[config.mk]
export PLATFORM = asap7
export DESIGN_NAME = id_hazard_scoreboard
export DESIGN_NICKNAME = d
export VERILOG_FILES = /design/src/rtl/id_hazard_scoreboard_pkg.sv /design/src/rtl/id_hazard_scoreboard_sb_counter.sv /design/src/rtl/id_hazard_scoreboard.sv
export SDC_FILE = /design/constraint.sdc
export NUM_CORES = 1
export LEC_CHECK = 0
export BUFFER_PORTS_ARGS = -buffer_cell BUFx4_ASAP7_75t_R
export CELL_PAD_IN_SITES_DETAIL_PLACEMENT = 1
export CELL_PAD_IN_SITES_GLOBAL_PLACEMENT = 1
export CORE_UTILIZATION = 40
export CORNER = WC
export DETAILED_ROUTE_END_ITERATION = 8
export GPL_ROUTABILITY_DRIVEN = 0
export GPL_TIMING_DRIVEN = 0
export PLACE_DENSITY = 0.83
export SETUP_SLACK_MARGIN = 50.0
export SLEW_MARGIN = 10
export SYNTH_ARGS = -nofsm -noshare
export SYNTH_HDL_FRONTEND = slang
export SYNTH_SLANG_ARGS = --single-unit
[constraint.sdc]
# times in ps, capacitances in fF
create_clock -name clk -period 540 [get_ports clk]
set_input_delay 0 -clock clk [delete_from_list [all_inputs] [get_ports clk]]
set_output_delay 0 -clock clk [all_outputs]
set_load 0.5 [all_outputs]
[src/rtl/id_hazard_scoreboard_pkg.sv]
// Shared types and helpers for the decode-stage hazard scoreboard.
package id_hazard_scoreboard_pkg;

    localparam int unsigned RD_W     = 8;
    localparam int unsigned SB_CNT_W = 2;
    localparam int unsigned CNT_MAX  = (1 << SB_CNT_W) - 1;

    // One producer/retire event; rd is wide enough for any supported register file.
    typedef struct packed {
        logic            valid;
        logic [RD_W-1:0] rd;
        logic            wr;
        logic            wr_double;
        logic            icc;
        logic            y;
    } res_upd_t;

    // Pair partner index, wrapping modulo the register count.
    function automatic logic [RD_W-1:0] rd_next(input logic [RD_W-1:0] rd,
                                                input int unsigned num_regs);
        return RD_W'((32'(rd) + 32'd1) % num_regs);
    endfunction

endpackage

[src/rtl/id_hazard_scoreboard_sb_counter.sv]
// Saturating in-flight counter for one resource; flags overflow/underflow attempts.
module sb_counter #(
    parameter int unsigned CNT_W = 2
) (
    input  logic             clk,
    input  logic             reset,
    input  logic             clear,
    input  logic             inc,
    input  logic             dec,
    output logic [CNT_W-1:0] cnt,
    output logic             err_c
);

    localparam logic [CNT_W-1:0] CNT_TOP = '1;

    logic up_c;
    logic dn_c;

    // Simultaneous inc and dec cancel, so neither can overflow nor underflow.
    always_comb begin
        up_c  = inc && !dec && (cnt != CNT_TOP);
        dn_c  = dec && !inc && (cnt != '0);
        err_c = !clear && ((inc && !dec && (cnt == CNT_TOP)) ||
                           (dec && !inc && (cnt == '0)));
    end

    always_ff @(posedge clk) begin
        if (reset || clear) begin
            cnt <= '0;
        end else if (up_c) begin
            cnt <= cnt + CNT_W'(1);
        end else if (dn_c) begin
            cnt <= cnt - CNT_W'(1);
        end
    end

endmodule

[src/rtl/id_hazard_scoreboard.sv]
// Decode-stage hazard tracker: per-register, icc and Y in-flight counters drive
// a same-cycle stall for the instruction held in decode.
module id_hazard_scoreboard
    import id_hazard_scoreboard_pkg::*;
#(
    parameter int unsigned NUM_REGS      = 32,
    parameter int unsigned ADDR_W        = 5,
    parameter int unsigned CNT_W         = SB_CNT_W,
    parameter bit          RETIRE_BYPASS = 1'b1
) (
    input  logic                clk,
    input  logic                reset,
    input  logic [ADDR_W-1:0]   chk_rs1,
    input  logic                chk_rs1_en,
    input  logic [ADDR_W-1:0]   chk_rs2,
    input  logic                chk_rs2_en,
    input  logic [ADDR_W-1:0]   chk_rs3,
    input  logic                chk_rs3_en,
    input  logic                chk_rs3_double,
    input  logic                chk_icc,
    input  logic                chk_y,
    input  logic                issue_valid,
    input  logic [ADDR_W-1:0]   issue_rd,
    input  logic                issue_wr,
    input  logic                issue_wr_double,
    input  logic                issue_icc,
    input  logic                issue_y,
    input  logic                retire_valid,
    input  logic [ADDR_W-1:0]   retire_rd,
    input  logic                retire_wr,
    input  logic                retire_wr_double,
    input  logic                retire_icc,
    input  logic                retire_y,
    input  logic                flush,
    output logic                stall,
    output logic [NUM_REGS-1:0] pending_mask,
    output logic                icc_pending,
    output logic                y_pending,
    output logic                err
);

    res_upd_t            iss_u;
    res_upd_t            ret_u;
    logic [RD_W-1:0]     iss_rd1;
    logic [RD_W-1:0]     ret_rd1;
    logic [NUM_REGS-1:1] inc;
    logic [NUM_REGS-1:1] dec;
    logic [NUM_REGS-1:1] cnt_err;
    logic [NUM_REGS-1:0] haz;
    logic [NUM_REGS-1:0] at_max;
    logic [CNT_W-1:0]    cnt [1:NUM_REGS-1];
    logic [CNT_W-1:0]    icc_cnt;
    logic [CNT_W-1:0]    y_cnt;
    logic                icc_inc;
    logic                icc_dec;
    logic                y_inc;
    logic                y_dec;
    logic                icc_err;
    logic                y_err;
    logic                icc_haz;
    logic                y_haz;
    logic                odd_err;
    logic                struct_stall;

    always_comb begin
        iss_u = '{valid: issue_valid, rd: RD_W'(issue_rd), wr: issue_wr,
                  wr_double: issue_wr_double, icc: issue_icc, y: issue_y};
        ret_u = '{valid: retire_valid, rd: RD_W'(retire_rd), wr: retire_wr,
                  wr_double: retire_wr_double, icc: retire_icc, y: retire_y};
    end

    // Decode issue/retire events into per-counter inc/dec strobes; r0 is never tracked.
    always_comb begin
        iss_rd1 = rd_next(iss_u.rd, NUM_REGS);
        ret_rd1 = rd_next(ret_u.rd, NUM_REGS);
        inc     = '0;
        dec     = '0;
        for (int unsigned n = 1; n < NUM_REGS; n++) begin
            inc[n] = iss_u.valid && ((iss_u.wr && (iss_u.rd == RD_W'(n))) ||
                                     (iss_u.wr_double && (iss_rd1 == RD_W'(n))));
            dec[n] = ret_u.valid && ((ret_u.wr && (ret_u.rd == RD_W'(n))) ||
                                     (ret_u.wr_double && (ret_rd1 == RD_W'(n))));
        end
        icc_inc = iss_u.valid && iss_u.icc;
        icc_dec = ret_u.valid && ret_u.icc;
        y_inc   = iss_u.valid && iss_u.y;
        y_dec   = ret_u.valid && ret_u.y;
        odd_err = (iss_u.valid && iss_u.wr_double && iss_u.rd[0]) ||
                  (ret_u.valid && ret_u.wr_double && ret_u.rd[0]);
    end

    for (genvar g = 1; g < NUM_REGS; g++) begin : g_reg
        sb_counter #(.CNT_W(CNT_W)) u_cnt (
            .clk   (clk),
            .reset (reset),
            .clear (flush),
            .inc   (inc[g]),
            .dec   (dec[g]),
            .cnt   (cnt[g]),
            .err_c (cnt_err[g])
        );
    end

    sb_counter #(.CNT_W(CNT_W)) u_icc_cnt (
        .clk   (clk),
        .reset (reset),
        .clear (flush),
        .inc   (icc_inc),
        .dec   (icc_dec),
        .cnt   (icc_cnt),
        .err_c (icc_err)
    );

    sb_counter #(.CNT_W(CNT_W)) u_y_cnt (
        .clk   (clk),
        .reset (reset),
        .clear (flush),
        .inc   (y_inc),
        .dec   (y_dec),
        .cnt   (y_cnt),
        .err_c (y_err)
    );

    // A last outstanding writer retiring this cycle no longer blocks when bypass is on.
    always_comb begin
        haz          = '0;
        at_max       = '0;
        pending_mask = '0;
        for (int unsigned n = 1; n < NUM_REGS; n++) begin
            pending_mask[n] = cnt[n] != '0;
            at_max[n]       = cnt[n] == {CNT_W{1'b1}};
            haz[n]          = pending_mask[n] &&
                              !(RETIRE_BYPASS && (cnt[n] == CNT_W'(1)) && dec[n]);
        end
        icc_pending = icc_cnt != '0;
        y_pending   = y_cnt != '0;
        icc_haz     = icc_pending && !(RETIRE_BYPASS && (icc_cnt == CNT_W'(1)) && icc_dec);
        y_haz       = y_pending && !(RETIRE_BYPASS && (y_cnt == CNT_W'(1)) && y_dec);

        struct_stall = (issue_wr && at_max[issue_rd]) ||
                       (issue_wr_double && at_max[ADDR_W'(iss_rd1)]) ||
                       (issue_icc && (icc_cnt == {CNT_W{1'b1}})) ||
                       (issue_y && (y_cnt == {CNT_W{1'b1}}));

        stall = (chk_rs1_en && (chk_rs1 != '0) && haz[chk_rs1]) ||
                (chk_rs2_en && (chk_rs2 != '0) && haz[chk_rs2]) ||
                (chk_rs3_en && haz[chk_rs3]) ||
                (chk_rs3_double && haz[ADDR_W'(rd_next(RD_W'(chk_rs3), NUM_REGS))]) ||
                (chk_icc && icc_haz) ||
                (chk_y && y_haz) ||
                struct_stall;
    end

    // Sticky protocol error; a flush cycle neither sets nor clears it.
    always_ff @(posedge clk) begin
        if (reset) begin
            err <= 1'b0;
        end else if (!flush && (odd_err || (|cnt_err) || icc_err || y_err)) begin
            err <= 1'b1;
        end
    end

endmodule

==> flow_summary_export.csv, run 1 <==
group,metric,value,unit
floorplanning,coreArea,330,um2
timing,fin_skew,6.46,ps
cells_and_area,drive_above_1_share,43.2,%
timing,setup_ws,-113,ps
power,peakVddDrop,1.35,mV
synth,netlist_instances,1233,
routing,vias_per_cell,9.00,
floorplanning,num_rows,67,
timing,post-route-period-util,121,%
timing,drv_slew,0,
setup_path,crit_path_frequent_cell,"OR4x1",
placed_design,placed_area,146,um2
routing,wl,4.79,mm
placed_design,hpwlAfterDp,3.74,mm
timing,fin_setup_tns,-113,ps
min_path,holdCritPathClass,"input pin to register",
power,p_total,0.339,mW
floorplanning,fp.dieW,20.3,um
clocking,cts.sink_count,67,
timing,slew_headroom,61.0,%
timing,finalHoldViolations,0,
run_status,violations,"setup timing",
synth,synth_compound_area_share,38.6,%
setup_path,critical_path_class,"register to output port",
clocking,cts_buffer_depth,2,
timing,finalSetupViolCount,1,
synth,synth_seq_cells,67,
setup_path,crit_fanout,5,
cells_and_area,final_cell_area,152,um2
timing,holdWs,5.29,ps
timing,rsz0062_at_grt,"yes",
run_status,status,"finished, violations left",
setup_path,critPathLaunch,"g_reg[5].u_cnt.cnt[1]",
min_path,min_from,"flush",
synth,yosys_warnings,1,
synth,ys_seq_area_share,14.6,%
clocking,root_buffer,"BUFx4",
global_route,grt_pass1_vias,12000,
run,max-cap-violations,0,
setup_path,crit_path_end_kind,"output port",
cells_and_area,antenna_cells,0,
global_route,grt_max_degree,13,
clocking,clk_latency,101,ps
floorplanning,fp.dieH,20.3,um
cells_and_area,fin_nets,1397,
setup_path,cp.buffers_inverters,2,
synth,synth-main-ff-cell,"DFFHQNx1",
timing,worst_pin_slew,125,ps
floorplanning,initial_core_util,40.6,%
clocking,clkTransAtPathRegs,41,ps
floorplanning,dieArea,413,um2
routing,dr.pass1.iters,4,
synth,synth_fa_ha_area_share,0.293,%
synth,synthXorXnorAreaFrac,1.79,%
clocking,cts_tree,"done",
routing,detail_route.wl_per_cell,3.21,um
setup_path,critPathLaunchType,"register",
routing,drc,0,
placed_design,post-place-ws,-46.7,ps
synth,syn-cell-area,134,um2
setup_path,cp.arrival,653,ps
synth,yosys.area_share.simple,34.1,%
timing,fin_crit,653,ps
synth,async_reset_ff_share,0,%
synth,ys_types,52,
routing,drtAntennaViolNets,0,
clocking,htree_num_levels,3,
setup_path,path_cells,"BUFx3 -> OR2x2 -> AO33x2 -> OR4x1 -> OR4x1 -> OAI21x1 -> AO221x1 -> AO31x2 -> OR4x1 -> BUFx4f",
setup_path,cp_slowest_cell,"DFFHQNx1",
setup_path,r2r_start,"g_reg[19].u_cnt.cnt[0]",
global_route,grt_usage,13.7,%
routing,vias,13400,
setup_path,crit_path_max_incr_delay,114,ps
routing,drtIter0Drc,453,
placed_design,port_buffers,69,
setup_path,cp.required,540,ps
power,powerDensity,2230,nW/um2
global_route,overflow,0,
cells_and_area,area_growth,13.2,%
power,leakage,2130,nW
timing,timing.fmax,1.53,GHz
synth,synth_comb_area_leader,"compound AO/OA/AOI/OAI gates",
synth,synth_nets,1277,
global_route,grt_first_pass_wirelength,6.89,mm
floorplanning,ios,80,
synth,avgSynthCellArea,0.109,um2
clocking,cts_made_buffers,9,
setup_path,crit_family,"compound AO/OA/AOI/OAI gates",
where the power goes:
part	internal, mW	switching [mW]
Combinational	0.0453	0.0552
Clock	0.0704	0.0497
Sequential	0.116	0.000751
sequential cells by signal, indices dropped and copies added, names as in the netlist:
| signal | cells |
|---|---|
| u_icc_cnt.cnt | 2 |
| u_y_cnt.cnt | 2 |
| g.u_cnt.cnt | 62 |
| err | 1 |
routing by layer:
metal | up-vias | global-route usage (%) | routed length [um]
M5 | 2 | 3.85 | 190
M1 | 4779 | - | -
M7 | - | 0 | 0
M3 | 1213 | 28.7 | 2340
M2 | 7263 | 30.2 | 1570
M6 | 0 | 0 | 0
M4 | 164 | 3.60 | 692
final cells by class:
cell class / instances / area, um2
tie cells: 1 / 0.0437
plain buffers: 113 / 9.29
multi-input cells: 930 / 101
clock buffers: 13 / 2.30
inverters: 122 / 5.41
fillers: 2304 / 178
repair buffers: 109 / 10.2
well taps: 134 / 3.91
flip-flops and latches: 67 / 19.6
clock inverters: 2 / 0.219
kinds of logic (layout without fill, tap and decap cells):
logic type | after synthesis | after routing
other | 1 | 1
AND/OR/NAND/NOR | 496 | 496
buffers and inverters | 235 | 359
AO/OA/AOI/OAI | 416 | 416
adder cells (fa/ha/maj) | 3 | 3
flip-flops | 67 | 67
XOR/XNOR | 15 | 15
through the flow:
step | utilization [%] | instances
floorplan | - | 1233
global placement | 44.1 | 1436
detailed placement | 44.1 | 1436
CTS | 45.9 | 1488
global route | 46.0 | 1491
finish | 46.0 | 1491
cells in the final DEF (no fill, tap or decap), drive strengths merged, types with 43 or more instances in the layout:
cell / netlist / routed
AND2: 88 / 88
AND3: 69 / 69
AO21: 81 / 81
BUF: 113 / 235
DFFHQN: 67 / 67
INV: 122 / 124
NAND2: 83 / 83
NOR2: 64 / 64
OA21: 70 / 70
OA211: 64 / 64
OR2: 43 / 43
OR3: 61 / 61
worst paths after layout:
kind / slack (ps) / cells after the start / end
worst max-delay path: -113 / 10 / stall
worst min-delay path: 5 / 4 / g_reg[20].u_cnt.cnt[0]
worst max register to register: 64 / 9 / err
worst min register to register: 80 / 1 / err
worst reg2reg max path: stages (launching register included):
cell and delay, ps:
DFFHQNx1 88, BUFx6f 34, OR2x2 38, OR5x1 78
OA31x2 49, AND5x1 41, AND5x2 39, AND5x1 34
AND3x1 29, OAI22x1 22
cell usage after synthesis (all sizes together) (25+ instances only):
library cell    n  area share, %
BUF           113            6.6
OA21           70            5.3
AO221          25            2.7
OR3            61            4.0
AND2           88            5.7
INV           122            4.0
AND5           25            2.3
NAND2          83            5.4
NOR2           64            4.2
OA211          64            5.6
AO21           81            5.3
DFFHQN         67             15
AND3           69            4.5
AOI211         25            3.3
AND4           40            3.1
OR2            43            2.8
what timing repair did:
action | in CTS | in global routing
endpoints found under the setup margin | 2 | 2
cloned | 0 | 0
gates resized for setup | 18 | 2
setup buffers | 27 | 3
hold buffers | 10 | 0
pin swaps | 10 | 3
hold endpoints to repair | 3 | 0
No activity file was read; power rests on OpenSTA's default activity.
==> run 2, diff against run 1 <==
==> constraint.sdc (replaced) <==
# times in ps, capacitances in fF
create_clock -name clk -period 750 [get_ports clk]
set_input_delay 0 -clock clk [delete_from_list [all_inputs] [get_ports clk]]
set_output_delay 0 -clock clk [all_outputs]
set_load 0.5 [all_outputs]
==> run 2 against run 1 <==
Compared with the run above: the run now ends clean; first-iteration DRC count increased by 0.88%; critical path type unchanged; largest cell class unchanged; largest power group unchanged; sequential share of layout area up 0.26 points; global-route usage decreased by 0.21 points.
==> flow_summary_export.csv, run 2 (synthesized netlist as in run 1, its figures left out) <==
group,metric,value,unit
run_status,status,"finished clean",
routing,wl_m3,2.22,mm
cells_and_area,fin_nets,1371,
timing,finalSetupViolCount,0,
timing,rsz0062_at_grt,"no",
timing,setup_ws,75.2,ps
clocking,cts_buffer_depth,2,
cells_and_area,antenna_cells,0,
setup_path,rr_worst_depth,10,
routing,drtIter0Drc,457,
routing,wl,4.72,mm
clocking,clkTransAtPathRegs,40,ps
routing,vias,13300,
global_route,grt_pass1_vias,11700,
floorplanning,ios,80,
power,leakage,2050,nW
clocking,htree_num_levels,3,
timing,drv_slew,0,
floorplanning,dieArea,413,um2
cells_and_area,final_cell_area,149,um2
min_path,hold_depth,5,
min_path,min_from,"retire_y",
setup_path,cp.arrival,675,ps
routing,dr.pass1.iters,5,
routing,wl_m2,1.56,mm
clocking,cts_made_buffers,9,
timing,worst_pin_slew,156,ps
clocking,cts_tree,"done",
routing,drtAntennaViolNets,0,
cells_and_area,multi_input_area,100,um2
power,p_switching,0.0759,mW
timing,fin_crit,675,ps
power,netSwitchingFraction,30.9,%
floorplanning,coreArea,330,um2
clocking,root_buffer,"BUFx4",
cells_and_area,drive_above_1_share,41.8,%
setup_path,cp.required,750,ps
cells_and_area,fill_cells,2305,
power,powerDensity,1650,nW/um2
run,max-cap-violations,0,
timing,finalHoldViolations,0,
cells_and_area,most-common-layout-cells,"118 x INVx1, 107 x BUFx2, 88 x AND2x2",
global_route,overflow,0,
placed_design,post-place-ws,148,ps
clocking,clk_latency,101,ps
routing,drc,0,
floorplanning,initial_core_util,40.6,%
setup_path,cp_slowest_cell,"DFFHQNx1",
placed_design,placed_area,145,um2
global_route,grt_max_degree,13,
global_route,grt_usage,13.5,%
timing,holdWs,9.64,ps
timing,fin_skew,6.39,ps
setup_path,crit_path_end_kind,"output port",
setup_path,critical_path_class,"register to output port",
floorplanning,num_rows,67,
setup_path,crit_path_max_incr_delay,80,ps
min_path,holdCritPathClass,"input pin to register",
cells_and_area,area_growth,10.9,%
cells_and_area,regMostFlops,"g.u_cnt.cnt",
global_route,grt_first_pass_wirelength,6.80,mm
timing,fin_setup_tns,0,ps
power,p_seq_share,34.3,%
floorplanning,fp.dieH,20.3,um
floorplanning,fp.dieW,20.3,um
cells_and_area,reg.largest.list,"g.u_cnt.cnt: 62 flops, u_icc_cnt.cnt: 2 flops, u_y_cnt.cnt: 2 flops",
setup_path,critPathLaunchType,"register",
setup_path,r2r_start,"g_reg[19].u_cnt.cnt[1]",
placed_design,hpwlAfterDp,3.77,mm
clocking,cts.sink_count,67,
power,peakVddDrop,1.10,mV
routing,wl_m4,708,um
setup_path,crit_fanout,6,
min_path,worstHoldEndpoint,"u_y_cnt.cnt[1]",
routing,vias_per_cell,9.09,
power,internal_power,0.167,mW
cells_and_area,layout_commonest_cell,"INVx1",
cells_and_area,seq_area,19.5,um2
timing,timing.fmax,1.48,GHz
power,p_comb_share,30.1,%
routing,detail_route.wl_per_cell,3.22,um
power,clkPwrFrac,35.6,%
timing,post-route-period-util,90.0,%
setup_path,path_cells,"BUFx3 -> AND2x2 -> AND5x1 -> AOI221x1 -> AO22x1 -> OR3x1 -> OA21x2 -> AO221x1 -> OA211x2 -> OR4x1 -> BUFx4",
setup_path,r2r_slack,182,ps
setup_path,r2r_end,"err",
cells_and_area,largest_register_ffs,62,
cells_and_area,postLayoutCoreUtil,45.0,%
placed_design,port_buffers,69,
timing,slew_headroom,51.2,%
-- run 2: changes by cell type in the layout (fill, tap and decap cells not counted), sizes merged --
cell	before	now
BUF	235	209
-- run 2: critical path: cells and delay by family (launching register included) --
family	cells	cell delay [ps]
AOI/OAI and AO/OA	5	219
buffers and inverters	2	81
DFF	1	80
and+or+nand+nor	4	196
-- run 2: final cells by class --
| type | count | area share (%) |
|---|---|---|
| clock inverters | 2 | 0.137 |
| repair buffers | 83 | 5.43 |
| clock buffers | 13 | 1.58 |
| inverters | 122 | 3.64 |
| well taps | 134 | 2.63 |
| multi-input cells | 930 | 67.4 |
| tie cells | 1 | 0.0294 |
| flip-flops and latches | 67 | 13.1 |
| plain buffers | 113 | 5.98 |
-- run 2: power groups by stage --
stage / registers, mW / logic [mW] / clock network, mW
after floorplan: 0.0875 / 0.0546 / 0
after global placement: 0.0876 / 0.0707 / 0
after detailed placement: 0.0876 / 0.0714 / 0
after CTS: 0.0841 / 0.0724 / 0.0871
after global routing: 0.0841 / 0.0758 / 0.0899
final: 0.0841 / 0.0739 / 0.0872
-- run 2: what timing repair did --
| action | 4_1_cts | 5_1_grt |
|---|---|---|
| setup buffers | 1 | 2 |
| hold buffers | 10 | 1 |
| gates resized for setup | 0 | 3 |
| hold endpoints to repair | 3 | 1 |
| gates cloned | 0 | 0 |
| endpoints found under the setup margin | 1 | 1 |
-- run 2: through the flow --
step,std cells,power [mW]
2_1_floorplan,1233,0.142
6_report,1465,0.245
3_5_place_dp,1436,0.159
3_3_place_gp,1436,0.158
4_1_cts,1462,0.244
5_1_grt,1465,0.250
-- run 2: worst max path at each step --
| stage | from | end | slack, ps | cells after the start |
|---|---|---|---|---|
| floorplan | g_reg[12].u_cnt.cnt[1] | stall | 233 | 10 |
| global placement | g_reg[12].u_cnt.cnt[1] | stall | 152 | 11 |
| detailed placement | g_reg[12].u_cnt.cnt[1] | stall | 148 | 11 |
| CTS | g_reg[13].u_cnt.cnt[1] | stall | 53 | 11 |
| global route | g_reg[12].u_cnt.cnt[1] | stall | 54 | 11 |
| finish | g_reg[12].u_cnt.cnt[1] | stall | 75 | 11 |
-- run 2: layer usage --
metal | track usage [%] | share of wire [%]
M2 | 29.9 | 33
M3 | 26.9 | 47
M4 | 4.57 | 15
M5 | 4.34 | 4.6
M6 | 0.108 | 0.25
M7 | 0 | 0
==> run 3, diff against run 2 <==
--- a/config.mk
+++ b/config.mk
@@ -8,12 +8,12 @@
 export BUFFER_PORTS_ARGS = -buffer_cell BUFx4_ASAP7_75t_R
 export CELL_PAD_IN_SITES_DETAIL_PLACEMENT = 1
 export CELL_PAD_IN_SITES_GLOBAL_PLACEMENT = 1
-export CORE_UTILIZATION = 40
+export CORE_UTILIZATION = 48
 export CORNER = WC
 export DETAILED_ROUTE_END_ITERATION = 8
 export GPL_ROUTABILITY_DRIVEN = 0
 export GPL_TIMING_DRIVEN = 0
-export PLACE_DENSITY = 0.83
+export PLACE_DENSITY = 0.95
 export SETUP_SLACK_MARGIN = 50.0
 export SLEW_MARGIN = 10
 export SYNTH_ARGS = -nofsm -noshare
==> run 3 against run 2 <==
Compared with the run above: global-route usage increased by 2.2 points; first-iteration DRC count decreased by 4.6%; combinational power about the same; critical path depth unchanged; worst hold slack improved by 1.4 ps; flip-flop and latch count unchanged; die area decreased by 15%; sequential power about the same; non-clock buffer count increased by 2; register-to-register slack improved by 3 ps; via count increased by 1.0%; largest cell class unchanged; largest power group is now sequential cells.
==> flow_summary_export.csv, run 3 (synthesized netlist as in run 1, its figures left out) <==
group,metric,value,unit
timing,fin_setup_tns,0,ps
power,powerDensity,1490,nW/um2
timing,timing.fmax,1.46,GHz
floorplanning,fp.dieW,18.7,um
cells_and_area,most-common-layout-cells,"118 x INVx1, 107 x BUFx2, 88 x AND2x2",
power,netSwitchingFraction,36.4,%
routing,wl_m4,786,um
clocking,cts.sink_count,67,
cells_and_area,largest_register_ffs,62,
floorplanning,fp.dieH,18.7,um
routing,drtAntennaViolNets,0,
floorplanning,num_rows,61,
routing,wl_m2,1.39,mm
global_route,grt_pass1_vias,12000,
cells_and_area,layout_commonest_cell,"INVx1",
clocking,cts_tree,"done",
routing,dr.pass1.iters,4,
setup_path,cp.arrival,683,ps
cells_and_area,fin_nets,1373,
cells_and_area,fill_cells,2074,
setup_path,crit_fanout,8,
setup_path,cp.required,750,ps
clocking,root_buffer,"BUFx4",
timing,slew_headroom,46.4,%
timing,worst_pin_slew,171,ps
routing,vias_per_cell,9.24,
power,peakVddDrop,0.837,mV
clocking,clkTransAtPathRegs,45,ps
run_status,status,"finished clean",
run,max-cap-violations,0,
setup_path,crit_family,"compound AO/OA/AOI/OAI gates",
power,leakage,2030,nW
cells_and_area,layout.cells.non_filler,1456,
setup_path,crit_path_max_incr_delay,89,ps
setup_path,critical_path_class,"register to output port",
floorplanning,dieArea,350,um2
clocking,clk_latency,101,ps
min_path,holdCritPathClass,"input pin to register",
global_route,grt_max_degree,15,
power,internal_power,0.138,mW
cells_and_area,drive_above_1_share,41.9,%
floorplanning,ios,80,
setup_path,path_cells,"BUFx6f -> AND2x2 -> AND5x1 -> AOI211x1 -> AO22x1 -> OR3x1 -> OA21x2 -> AO221x1 -> OA211x2 -> OR4x1 -> BUFx4",
timing,finalSetupViolCount,0,
floorplanning,initial_core_util,48.8,%
power,p_comb_share,33.6,%
timing,drv_slew,0,
routing,wl_m3,2.26,mm
cells_and_area,regMostFlops,"g.u_cnt.cnt",
setup_path,cp.buffers_inverters,2,
routing,vias,13500,
clocking,cts_made_buffers,9,
power,p_switching,0.0801,mW
power,p_seq_share,38.2,%
power,clkPwrFrac,28.2,%
global_route,grt_first_pass_wirelength,6.75,mm
setup_path,critPathLaunchType,"register",
placed_design,place_inst,1424,
clocking,htree_num_levels,3,
routing,detail_route.wl_per_cell,3.19,um
cells_and_area,area_growth,10.4,%
placed_design,port_buffers,69,
routing,drc,0,
timing,finalHoldViolations,0,
timing,post-route-period-util,91.1,%
clocking,cts_buffer_depth,2,
cells_and_area,antenna_cells,0,
routing,wl,4.64,mm
cells_and_area,reg.largest.list,"g.u_cnt.cnt: 62 flops, u_icc_cnt.cnt: 2 flops, u_y_cnt.cnt: 2 flops",
setup_path,cp_slowest_cell,"DFFHQNx1",
routing,top_layer,"M6",
timing,fin_crit,683,ps
timing,fin_skew,7.07,ps
routing,drtIter0Drc,436,
global_route,overflow,0,
global_route,grt_usage,15.7,%
timing,rsz0062_at_grt,"no",
setup_path,crit_path_end_kind,"output port",
placed_design,hpwlAfterDp,3.66,mm
floorplanning,coreArea,275,um2
[run 3: metrics by stage]
stage	cell area [um2]	setup WS, ps	hold slack [ps]	total power [mW]	utilization [%]
2_1_floorplan	134	233	-8.05	0.142	-
3_3_place_gp	145	154	27.9	0.158	52.7
3_5_place_dp	145	148	29.7	0.159	52.7
4_1_cts	148	58.3	0.964	0.218	53.8
5_1_grt	148	51.5	7.70	0.225	53.9
6_report	148	66.7	11.0	0.220	53.9
[run 3: worst register-to-register path: stages (launching register included)]
cell and delay, ps:
DFFHQNx1 80, BUFx2 58, OR2x2 49, OR5x1 38, OA31x2 45, AND5x1 60
AND5x1 75, AND5x1 64, AND3x1 46, OAI22x1 20, BUFx2 35
[run 3: cell type report]
class	instances	area [um2]	share of cell area, %
Tap cell	122	3.56	2.40
Clock inverter	7	1.15	0.778
Multi-Input combinational cell	930	100	67.7
Tie cell	1	0.0437	0.0295
Sequential cell	67	19.5	13.2
Buffer	113	8.95	6.04
Timing Repair Buffer	85	8.25	5.57
Clock buffer	9	0.919	0.620
Inverter	122	5.41	3.65
[run 3: timing repair]
action | CTS | global route
gates resized for setup | 0 | 5
setup buffers | 3 | 2
pin swaps | 0 | 2
endpoints found under the setup margin | 1 | 1
endpoints found under the hold margin | 3 | 1
hold buffers | 10 | 1
[run 3: layer usage]
layer | GRT usage [%] | up-vias
M4 | 4.84 | 185
M3 | 32.5 | 1386
M5 | 4.57 | 15
M7 | 0 | -
M6 | 0 | 0
M1 | - | 4732
M2 | 34.6 | 7140
[run 3: final timing paths]
kind | startpoint | to | slack, ps | cells after the start
hold reg to reg | err | err | 110 | 2
hold / removal | reset | err | 11 | 6
setup reg to reg | g_reg[19].u_cnt.cnt[1] | err | 185 | 10
setup / recovery | g_reg[13].u_cnt.cnt[1] | stall | 67 | 11
[run 3: power by group through the flow]
stage          Combinational, mW  Sequential (mW)  Clock, mW
6_report                  0.0738           0.0840     0.0621
3_5_place_dp              0.0710           0.0876          0
2_1_floorplan             0.0546           0.0875          0
3_3_place_gp              0.0700           0.0876          0
5_1_grt                   0.0755           0.0840     0.0650
4_1_cts                   0.0720           0.0840     0.0619
